<file path="src/rtl/riscv_rf_pkg.sv">
// Shared register-file constants and the write-port bundle type used by
// the writeback arbiter.
package riscv_rf_pkg;

  localparam int XLEN       = 64;
  localparam int REG_ADDR_W = 5;
  localparam int NUM_REGS   = 2 ** REG_ADDR_W;

  // One register-file write-port beat: enable, index and data.
  typedef struct packed {
    logic                  regWrite;
    logic [REG_ADDR_W-1:0] writeRegister;
    logic [XLEN-1:0]       writeData;
  } rfWrite_t;

endpackage

</file>
<file path="src/rtl/rr_arbiter2.sv">
// Two-requester round-robin arbiter. The grant is combinational and
// one-hot. lastGrant remembers which port won the most recent accepted
// grant, so on a tie the other port wins. It resets to 1, which means
// port 0 wins the first tie.
module rr_arbiter2 (
  input  logic       clk,
  input  logic       rst,
  input  logic [1:0] req,
  input  logic       advance,
  output logic [1:0] gnt
);

  logic lastGrant;

  // Combinational one-hot grant. No grant is issued while reset is held.
  always_comb begin
    gnt = 2'b00;
    if (!rst) begin
      case (req)
        2'b01:   gnt = 2'b01;
        2'b10:   gnt = 2'b10;
        2'b11:   gnt = lastGrant ? 2'b01 : 2'b10;
        default: gnt = 2'b00;
      endcase
    end
  end

  // Round-robin pointer. It moves only when the grant is actually consumed.
  always_ff @(posedge clk) begin
    if (rst) begin
      lastGrant <= 1'b1;
    end else if (advance && (gnt != 2'b00)) begin
      lastGrant <= gnt[1];
    end
  end

endmodule

</file>
<file path="src/rtl/regfile_write_arbiter.sv">
// Shares the register file's single write port between the execute-stage
// writeback (port 0) and the load/multi-cycle writeback (port 1). It also
// keeps the busy scoreboard that issue logic uses for RAW/WAW stalls.
//
// Handshake: a transfer on port n happens in any cycle where
// reqn_valid && reqn_ready. A requester raises valid independently of
// ready, and it holds valid, rd and data stable until the transfer. Ready
// is a combinational grant: at most one port is ready per cycle, and
// neither port is ready while rst is high.
module regfile_write_arbiter
  import riscv_rf_pkg::*;
(
  input  logic                  clk,
  input  logic                  rst,
  input  logic                  req0_valid,
  input  logic [REG_ADDR_W-1:0] req0_rd,
  input  logic [XLEN-1:0]       req0_data,
  output logic                  req0_ready,
  input  logic                  req1_valid,
  input  logic [REG_ADDR_W-1:0] req1_rd,
  input  logic [XLEN-1:0]       req1_data,
  output logic                  req1_ready,
  input  logic                  rsv_valid,
  input  logic [REG_ADDR_W-1:0] rsv_rd,
  output logic                  rsv_conflict,
  output logic                  rf_regWrite,
  output logic [REG_ADDR_W-1:0] rf_writeRegister,
  output logic [XLEN-1:0]       rf_writeData,
  output logic [NUM_REGS-1:0]   busy
);

  logic [1:0]            gnt;
  logic                  transfer;
  logic [REG_ADDR_W-1:0] selRd;
  logic [XLEN-1:0]       selData;
  logic                  rsvAccept;
  logic [NUM_REGS-1:0]   busyReg;
  logic [NUM_REGS-1:0]   busyNext;
  rfWrite_t              wrPort;

  rr_arbiter2 u_arb (
    .clk     (clk),
    .rst     (rst),
    .req     ({req1_valid, req0_valid}),
    .advance (transfer),
    .gnt     (gnt)
  );

  assign req0_ready = gnt[0];
  assign req1_ready = gnt[1];
  // A grant is always taken in the same cycle because ready == grant
  // and grant implies valid.
  assign transfer   = gnt[0] | gnt[1];

  // Select the winning requester's destination and data.
  always_comb begin
    selRd   = req0_rd;
    selData = req0_data;
    if (gnt[1]) begin
      selRd   = req1_rd;
      selData = req1_data;
    end
  end

  // WAW check uses the busy value before this cycle's update, so a
  // same-cycle completing write to the same register still refuses the
  // reservation. Issue retries on the next cycle.
  assign rsv_conflict = rsv_valid & busyReg[rsv_rd];
  assign rsvAccept    = rsv_valid & ~rsv_conflict & (rsv_rd != '0);

  // Scoreboard next state. The clear from a completing write is applied
  // first and then an accepted reservation sets its register. x0 is
  // never tracked.
  always_comb begin
    busyNext = busyReg;
    if (transfer && (selRd != '0)) begin
      busyNext[selRd] = 1'b0;
    end
    if (rsvAccept) begin
      busyNext[rsv_rd] = 1'b1;
    end
    busyNext[0] = 1'b0;
  end

  // Scoreboard register.
  always_ff @(posedge clk) begin
    if (rst) begin
      busyReg <= '0;
    end else begin
      busyReg <= busyNext;
    end
  end

  // Registered write port. The enable lasts one cycle per transfer and is
  // suppressed for x0. Index and data hold between writes.
  always_ff @(posedge clk) begin
    if (rst) begin
      wrPort <= '0;
    end else if (transfer) begin
      wrPort.regWrite      <= (selRd != '0);
      wrPort.writeRegister <= selRd;
      wrPort.writeData     <= selData;
    end else begin
      wrPort.regWrite <= 1'b0;
    end
  end

  assign rf_regWrite      = wrPort.regWrite;
  assign rf_writeRegister = wrPort.writeRegister;
  assign rf_writeData     = wrPort.writeData;
  assign busy             = busyReg;

endmodule

</file>
<file path="config.mk">
export PLATFORM = ihp-sg13g2
export DESIGN_NAME = regfile_write_arbiter
export DESIGN_NICKNAME = d
export VERILOG_FILES = /design/src/rtl/riscv_rf_pkg.sv /design/src/rtl/rr_arbiter2.sv /design/src/rtl/regfile_write_arbiter.sv
export SDC_FILE = /design/constraint.sdc
export NUM_CORES = 1
export LEC_CHECK = 0
export BUFFER_PORTS_ARGS = -buffer_cell sg13g2_buf_4
export CORE_UTILIZATION = 45
export CTS_CLUSTER_DIAMETER = 150
export DETAILED_ROUTE_END_ITERATION = 16
export PLACE_DENSITY = 0.74
export SLEW_MARGIN = 20
export SYNTH_ARGS = -nofsm -noshare
export SYNTH_HDL_FRONTEND = slang
export SYNTH_SLANG_ARGS = --single-unit
</file>
<file path="constraint.sdc">
create_clock -name clk -period 1.5 [get_ports clk]
set_input_delay 0.075 -clock clk [delete_from_list [all_inputs] [get_ports clk]]
set_output_delay 0.075 -clock clk [all_outputs]
set_load 0.02 [all_outputs]
</file>
## Yosys cells after proc, flatten, opt, wreduce, memory -nomap -nowiden

Cells that the tools add are included.

| operators by class | value |
|---|---|
| $lt $le $gt $ge | 4 |
| equality and inequality tests | 3 |
| mux-type cells | 13 |
| bitwise gates (word level) | 9 |
| reduce and logical (&&, ||, !) cells | 8 |

Operator list:

| cell | number |
|---|---|
| 32-bit 2-to-1 mux | 2 |
| 64-bit 2-to-1 mux | 1 |
| 32-bit bitwise AND | 1 |
| 32-bit NOT | 1 |
| 32-bit OR | 1 |
| 5-bit by 6-bit < comparator with 1-bit output, second input constant | 2 |
| 1-bit demux with 5-bit select | 2 |
| 5-bit by 1-bit >= comparator with 1-bit output, second input constant | 2 |
| 5-bit nonzero test | 2 |
| 2-bit one-hot mux with 3 select lines | 1 |
| 1-bit binary-select mux with 5-bit select | 1 |
| 5-bit 2-to-1 mux | 1 |
| 2-bit equality test, second input constant | 2 |
| 1-bit logical AND | 4 |
| 2-bit 2-to-1 mux | 2 |
| 1-bit bitwise AND | 3 |
| 1-bit 2-to-1 mux | 3 |
| 2-bit by 1-bit equality test with 1-bit output, second input constant | 1 |
| 1-bit NOT | 2 |
| 2-bit nonzero test | 1 |
| 2-bit OR reduction | 1 |
| 1-bit OR | 1 |

| storage, ports and cells | value |
|---|---|
| register bits | 103 |
| input bits | 148 |
| output and inout port bits | 105 |
| word-level logic and storage cells | 43 |

## Longest topological paths before layout

Gate-level depths: netlist of the first run.

| logic depth | value |
|---|---|
| word-level depth | 13 |
| mapped depth | 10 |

## By module

From an unflattened synthesis of the first run, not the netlist that was laid out.

| unflattened totals | value |
|---|---|
| cells, all modules | 727 |
| area total of the unflattened synthesis | 10643.0 um^2 |

By module, submodules not included:

| module | instances | cells an instance | area each (um^2) | seq. area each (um^2) |
|---|---|---|---|---|
| regfile_write_arbiter | 1 | 717 | 10510.6 | 4947.9 |
| rr_arbiter2 | 1 | 10 | 132.5 | 49.0 |

## Worst setup path before layout of the first run

OpenSTA, ideal clock, no wires.

| timing path | value |
|---|---|
| path kind | register to register |
| start | reg busyReg[11], in the netlist busy[11] |
| end | reg busyReg[30], in the netlist busy[30] |
| arrival time | 1.057 ns |
| data required time | 1.370 ns |
| slack | 0.313 ns |
| stages on the path, launching flop included | 7 |
| path buffers | 1 |
| period minus slack after synthesis | 1.187 ns |
| path through | dfrbpq_1 > mux4_1 > a221oi_1 > nor2b_1 > nand4_1 > buf_4 > o21ai_1 |

| between the ends | value |
|---|---|
| longest elaborated chain between the ends | 7 |

RTL lines:

| element | line | text |
|---|---|---|
| start: declaration | regfile_write_arbiter.sv:37 | `logic [NUM_REGS-1:0] busyReg;` |
| start signal: assignment | regfile_write_arbiter.sv:90 | `busyReg <= busyNext;` |
| 1-bit binary-select mux with 5-bit select | regfile_write_arbiter.sv:68 | `assign rsv_conflict = rsv_valid & busyReg[rsv_rd];` |
| 1-bit 2-to-1 mux (not written as such) | regfile_write_arbiter.sv:68 |  |
| 1-bit bitwise AND | regfile_write_arbiter.sv:68 |  |
| 1-bit NOT | regfile_write_arbiter.sv:69 | `assign rsvAccept = rsv_valid & ~rsv_conflict & (rsv_rd != '0);` |
| 1-bit bitwise AND (2 in series) | regfile_write_arbiter.sv:69 |  |
| 32-bit 2-to-1 mux | regfile_write_arbiter.sv:79 | `if (rsvAccept) begin` |

No other way between the ends. The select of a mux whose other input is x is not followed.
A chain may end at the register's enable or synchronous reset.

## Final worst setup path of the first run

| timing path | value |
|---|---|
| start | reg busyReg[8], in the netlist busy[8] |
| end | out rsv_conflict |

| between the ends | value |
|---|---|
| longest elaborated chain between the ends | 3 |

RTL lines:

| element | line | text |
|---|---|---|
| 1-bit binary-select mux with 5-bit select | regfile_write_arbiter.sv:68 |  |
| 1-bit 2-to-1 mux (not written as such) | regfile_write_arbiter.sv:68 |  |
| 1-bit bitwise AND | regfile_write_arbiter.sv:68 |  |
| end: declaration | regfile_write_arbiter.sv:25 | `output logic rsv_conflict,` |

No other way between the ends. The select of a mux whose other input is x is not followed.

==> results of run 1 <==
how the worst max path moves through the flow:
stage | startpoint | endpoint | slack [ps] | cells after the start
2_1_floorplan | busy[11] | busy[30] | 310 | 6
3_3_place_gp | rsv_rd[0] | busy[22] | 110 | 8
3_5_place_dp | rsv_rd[0] | busy[18] | 60 | 8
4_1_cts | busy[8] | rsv_conflict | 30 | 6
5_1_grt | busy[11] | busy[10] | 4 | 7
6_report | busy[8] | rsv_conflict | 70 | 6
layer usage:
metal / up-vias / routed length [um]
Metal1: 2978 / -
Metal3: 86 / 12660
Metal4: 2 / 580
Metal2: 2411 / 14180
Metal5: - / 4
sequential cells by signal, summed over array words and instances, names as in the netlist:
name,count
busy,31
rf_regWrite,1
rf_writeData,64
rf_writeRegister,5
u_arb.lastGrant,1
layout make-up:
class	count	share of cell area [%]
Inverter	9	0.3326
Multi-Input combinational cell	485	31.18
Clock buffer	17	4.737
Sequential cell	102	31.59
Timing Repair Buffer	326	27.09
Clock inverter	10	0.3441
Tie cell	103	4.726
placed cells by master, fill, tap and decap left out, drive strengths merged:
cell	synthesis	final
nor2b	40	40
tiehi	1	102
dfrbpq	102	102
nand4	8	8
a221oi	1	1
mux4	1	1
and3	1	1
nand3b	4	4
nor2	146	146
or2	2	2
a21oi	9	9
nor4	1	1
nor3	75	75
and4	1	1
a21o	1	1
buf	52	343
inv	9	19
mux2	81	81
nand3	14	14
tielo	1	1
o21ai	68	68
nand2b	7	7
nand2	20	20
and2	5	5
through the flow:
stage / power, uW / setup slack [ps] / std cells / cell area (um2) / hold slack, ps
after floorplan: 4433 / 312.9 / 751 / 11260 / 250.1
after global placement: 4958 / 115.0 / 1023 / 14990 / 302.4
after detailed placement: 4966 / 58.15 / 1023 / 14990 / 304.0
after CTS: 7406 / 31.52 / 1050 / 15790 / 7.842
after global routing: 7600 / 3.939 / 1052 / 15820 / 18.25
final: 7358 / 66.26 / 1052 / 15820 / 25.08
logic make-up (layout without fill, tap and decap cells):
family                 count (synthesis)  count (layout)
muxes                                 82              82
DFF                                  102             102
other                                  2             103
and+or+nand+nor                      324             324
buffers and inverters                 61             362
AOI/OAI and AO/OA                     79              79
critical path: stages (launching register included):
cell	delay, ps
dfrbpq_1	210
mux4_1	200
a221oi_1	190
nor2b_2	170
and2_1	110
a21oi_1	90
buf_4	100
power breakdown:
group | internal (uW) | total (uW) | switching (uW)
clock | 1620 | 2420 | 807
combinational | 549 | 1030 | 476
sequential | 3860 | 3910 | 53.7
total | 6020 | 7360 | 1340
what timing repair did:
item                                    in CTS  in global routing
pin swaps                                    0                  1
gates resized for setup                      1                  2
endpoints found under the setup margin       1                 16
setup buffers                                0                  2
==> results by group, run 1 <==
Run status
  • Status: finished with violations
  • Failing checks: fanout limit

Route
  • # DRC: 0
  • DR pass1 iterations: 4
  • Post-DR vias/cell: 5.206
  • Vias: 5477
  • Routed len/inst: 26.07 um
  • Post-Route WL: 27.42 mm
  • ANT nets after route: 0
  • 1st-iter DRT viols: 261

Synth
  • Warnings from Yosys: 1
  • Post-synthesis mux area share: 14.34%
  • Mapped Avg Cell Area: 16.20 um2
  • Post-Syn Area: 0.01053 mm2
  • Top cells by instance count after synthesis: nor2_1 (145), dfrbpq_1 (102), mux2_1 (80), nor3_1 (75), o21ai_1 (68)
  • Ys flop type: dfrbpq_1
  • Synth top area cells: dfrbpq_1 (47%), mux2_1 (14%), nor2_1 (10%)
  • Compound-Gate Fraction of Synth Area: 6.894%
  • Register area share after synthesis: 47.47%
  • Simple-gate portion of the synthesized area: 25.47%
  • Post-synthesis xor/xnor area fraction: 0%
  • Cells after Synth: 650
  • Synthesized flop and latch total: 102
  • Cell variety after synth: 31
  • Yosys top cell by area: dfrbpq_1
  • Most common cell in the netlist: nor2_1
  • Largest family of logic cells by synthesized area: simple AND/OR/NAND/NOR gates
  • Top cell type's share of synthesized area: 47.47%

GRT
  • Largest net degree at the start of global routing: 17
  • Metal3 usage: 17.08%
  • Metal4 GRT Util: 0.02514%
  • GRT busiest layer: Metal2
  • Metal2 Usage GRT: 24.75%
  • First-pass GRT wire length: 41.42 mm
  • Gr usage total: 10.26%
  • Initial antenna violation count: 0
  • Gr ovfl total: 0
  • Vias in the first global route: 5850

Placement
  • Port Buf Inserts: 251
  • Post-DP HPWL: 23.08 mm
  • Global placement routability congestion: 0.5952

STA
  • Clock skew: 4.794 ps
  • Fin crit period: 1434 ps
  • Final Setup Violations: 0
  • Final setup TNS: 0 ps
  • Fmax: 697.5 MHz
  • Pins Over Slew Limit: 0
  • Max-fanout violation count: 1
  • Final hold violations: 0
  • Max-slew headroom: 88.43%
  • Worst-Margin Slew: 290.1 ps
  • RSZ-0062 raised after global routing: false
  • Fin crit share: 95.58%

Critical path
  • Max FO, Critical Path: 3
  • Critical Path AT: 1360 ps
  • Critical Path Sink Type: primary output
  • Startpoint Class: flop
  • End of the worst register-to-register path: busy[18]
  • Setup CP Type: reg2out
  • Worst reg2reg path depth: 7
  • Flop2flop setup slack: 70 ps
  • Reg2Reg Launch Point: busy[8]
  • CP required: 1420 ps

Final layout
  • Filler instances: 1137
  • Final nets: 1192
  • Area growth syn-to-layout: 50.26%
  • Final Core Density: 68.54%
  • Ant diodes: 0
  • Multi-input logic area: 0.004932 mm2
  • Share of layout cells above drive strength 1: 27.19%
  • FF/Latch Area: 0.004997 mm2

Die
  • Tap cell count: 0
  • Initial core utilization: 45.61%
  • Cell Rows: 40
  • Chip width: 188.0 um
  • Die area: 0.03533 mm2
  • Core area: 0.02308 mm2
  • Die height: 188.0 um
  • I/O pin count: 253

Power
  • Maximum vdd drop: 5.024 mV
  • P_leak: 0.5801 uW
  • Pwr dens: 465.2 mW/mm2

Worst hold path
  • WHS Endpoint: u_arb.lastGrant
  • Worst Hold Depth: 3
  • Hold Startpoint: req1_valid
  • Worst hold path class: in2reg

Clocking
  • Reg clk slew, reported paths: 30 ps
  • CTS tree: built
  • Clk root buf: buf_8
  • Clock buffer depth: 2
  • CTS buffer count: 17
  • Worst skew pair latency: 300 ps
  • H-Tree Depth: 4
  • Cts hold-fix bufs: 0
  • Clock Sinks: 102

Flow run
  • Max_cap viols: 0
Power figures use the tool's default switching activity.
==> inputs of run 2 (changes only) <==
Settings changed: ABC_AREA from default to 1, PLACE_DENSITY 0.74 to 0.75.
==> results by group, run 2 <==
Clocking
  • CTS buffer count: 17
  • H-Tree Depth: 4
  • CTS tree: built
  • Clock Sinks: 102
  • Clock buffer depth: 2
  • Worst skew pair latency: 300 ps
  • Clk root buf: buf_8
  • Reg clk slew, reported paths: 30 ps

Die
  • Initial core utilization: 45.78%
  • Die height: 184.4 um
  • I/O pin count: 253
  • Tap cell count: 0
  • Die area: 0.03400 mm2
  • Cell Rows: 39
  • Core area: 0.02194 mm2
  • Chip width: 184.4 um

STA
  • Fin crit period: 1404 ps
  • Pins Over Slew Limit: 0
  • Clock skew: 13.07 ps
  • Final worst slack: 95.98 ps
  • Final hold violations: 0
  • Final Setup Violations: 0
  • Min Hold Slack: 11.65 ps
  • Fmax: 712.2 MHz
  • Max-slew headroom: 85.21%
  • Fin crit share: 93.60%
  • Worst-Margin Slew: 371.0 ps
  • Max-fanout violation count: 1

Route
  • Post-Route WL: 29.00 mm
  • DR pass1 iterations: 4
  • Vias: 6010
  • Post-DR vias/cell: 5.400
  • # DRC: 0
  • Routed Metal3 length: 12.76 mm
  • Routed len/inst: 26.05 um
  • 1st-iter DRT viols: 286
  • ANT nets after route: 0
  • Metal2 WL: 15.37 mm
  • Metal4 routed WL: 869 um

Final layout
  • Most common cell after layout, fill and taps aside: buf_4
  • FF/Latch Area: 0.004997 mm2
  • Final nets: 1253
  • Filler instances: 1072
  • Share of layout cells above drive strength 1: 27.31%
  • Max reg flops: 64
  • Area growth syn-to-layout: 57.45%
  • Most frequent cells in the layout: buf_4 (254), o21ai_1 (164), a21oi_1 (103)
  • Ant diodes: 0
  • Multi-input logic area: 0.004333 mm2

Critical path
  • Startpoint Class: flop
  • Critical Path Sink Type: flop
  • Reg2Reg Launch Point: u_arb.lastGrant
  • CP required: 1660 ps
  • Most common cell on crit path: o21ai_1
  • Slowest stage delay, CP: 190 ps
  • Setup CP Type: reg2reg
  • Critical Path AT: 1570 ps
  • Max FO, Critical Path: 7
  • CP Launch Point: u_arb.lastGrant
  • CP max-delay cell: dfrbpq_1
  • Crit-path cells: nand2_1 -> nand3_1 -> buf_2 -> nand2b_1 -> o21ai_1 -> inv_1 -> nand4_1 -> buf_1 -> o21ai_1 -> a21oi_1
  • Largest delay contributor family on the critical path: buffers and inverters
  • Bufs and invs on worst path: 3

Synth
  • Synth top area cells: dfrbpq_1 (50%), o21ai_1 (15%), a21oi_1 (9.3%)
  • Register area share after synthesis: 49.76%
  • Ys flop type: dfrbpq_1
  • Warnings from Yosys: 1
  • Synthesized flop and latch total: 102
  • Most common cell in the netlist: o21ai_1
  • Cell variety after synth: 22
  • Yosys top cell by area: dfrbpq_1
  • Top cells by instance count after synthesis: o21ai_1 (164), a21oi_1 (103), dfrbpq_1 (102), nand2b_1 (70), nand2_1 (39)
  • Mapped Avg Cell Area: 15.01 um2
  • Top cell type's share of synthesized area: 49.76%
  • Cells after Synth: 669
  • Post-Syn Area: 0.01004 mm2

Flow run
  • Max_cap viols: 0

Run status
  • Failing checks: fanout limit
  • Status: finished with violations

Placement
  • Port Buf Inserts: 251
  • Setup Slack @ Placement: -1.291 ps
  • Post-DP HPWL: 23.75 mm
  • Global placement routability congestion: 0.6313

Power
  • P_leak: 0.5085 uW
  • Final Power: 7507 uW
  • Pwr dens: 474.7 mW/mm2
  • Maximum vdd drop: 21.63 mV

Worst hold path
  • Worst hold path class: in2reg
  • Hold Startpoint: req1_data[31]

GRT
  • Initial antenna violation count: 0
  • First-pass GRT wire length: 42.75 mm
  • Gr ovfl total: 0
  • Largest net degree at the start of global routing: 17
  • Vias in the first global route: 6093
  • Gr usage total: 11.08%
==> run 2: changes by cell type after synthesis, moves of 21 or more <==
| cell | before | now |
|---|---|---|
| a21oi_1 | 9 | 103 |
| mux2_1 | 80 | 0 |
| nand2b_1 | 7 | 70 |
| nand3_1 | 14 | 35 |
| nor2_1 | 145 | 27 |
| nor2b_1 | 40 | 8 |
| nor3_1 | 75 | 7 |
| o21ai_1 | 68 | 164 |
==> run 2: path summary, 6_finish.rpt <==
check | to | slack, ps | cells after the start
max | busy[24] | 100 | 10
min | rf_writeData[31] | 10 | 3
max reg2reg | busy[24] | 100 | 10
min reg2reg | busy[10] | 330 | 2
==> run 2: power by group <==
part	internal (uW)	switching [uW]
clock network	1620	812
registers	3900	72.1
logic	546	565
total	6060	1450
==> run 2: through the flow <==
stage / cell area, um2 / setup TNS (ps) / utilization, % / cells
floorplan: 10780 / 0 / - / 770
global placement: 14630 / 0 / 66.68 / 1059
detailed placement: 14630 / -1.291 / 66.68 / 1059
CTS: 15480 / 0 / 70.57 / 1089
global route: 15810 / -68.75 / 72.08 / 1113
finish: 15810 / 0 / 72.08 / 1113
==> run 2: layout make-up <==
| cell class | instances | share of cell area (%) |
|---|---|---|
| Sequential cell | 102 | 31.60 |
| Clock inverter | 10 | 0.3442 |
| Timing Repair Buffer | 374 | 30.20 |
| Multi-Input combinational cell | 484 | 27.40 |
| Tie cell | 103 | 4.727 |
| Clock buffer | 17 | 4.739 |
| Inverter | 23 | 0.9868 |
==> run 2: worst reg2reg max path, delay by kind of cell, from the launching register on <==
kind | cells | stage delay, ps
AOI/OAI and AO/OA | 3 | 300
buffers and inverters | 3 | 410
and+or+nand+nor | 4 | 390
DFF | 1 | 190
==> run 2: logic make-up (layout without fill, tap and decap cells) <==
group	after synthesis	after routing	share of synthesized area [%]
buffers and inverters	81	424	6.992
AND/OR/NAND/NOR	217	217	18.99
AO/OA/AOI/OAI	267	267	24.12
flip-flops	102	102	49.76
other	2	103	0.1445
==> run 2: what timing repair did <==
action	in CTS	in global routing
resized for setup	0	18
endpoints found under the setup margin	0	85
setup buffers	0	12
hold buffers	3	12
hold endpoints to repair	6	12
==> run 2: layer usage <==
| metal | part of all wire, % | vias up | global-route usage (%) |
|---|---|---|---|
| Metal5 | 0 | - | 0 |
| Metal4 | 3.0 | 0 | 0.06623 |
| Metal3 | 44 | 140 | 17.63 |
| Metal2 | 53 | 2687 | 27.66 |
| Metal1 | - | 3183 | - |
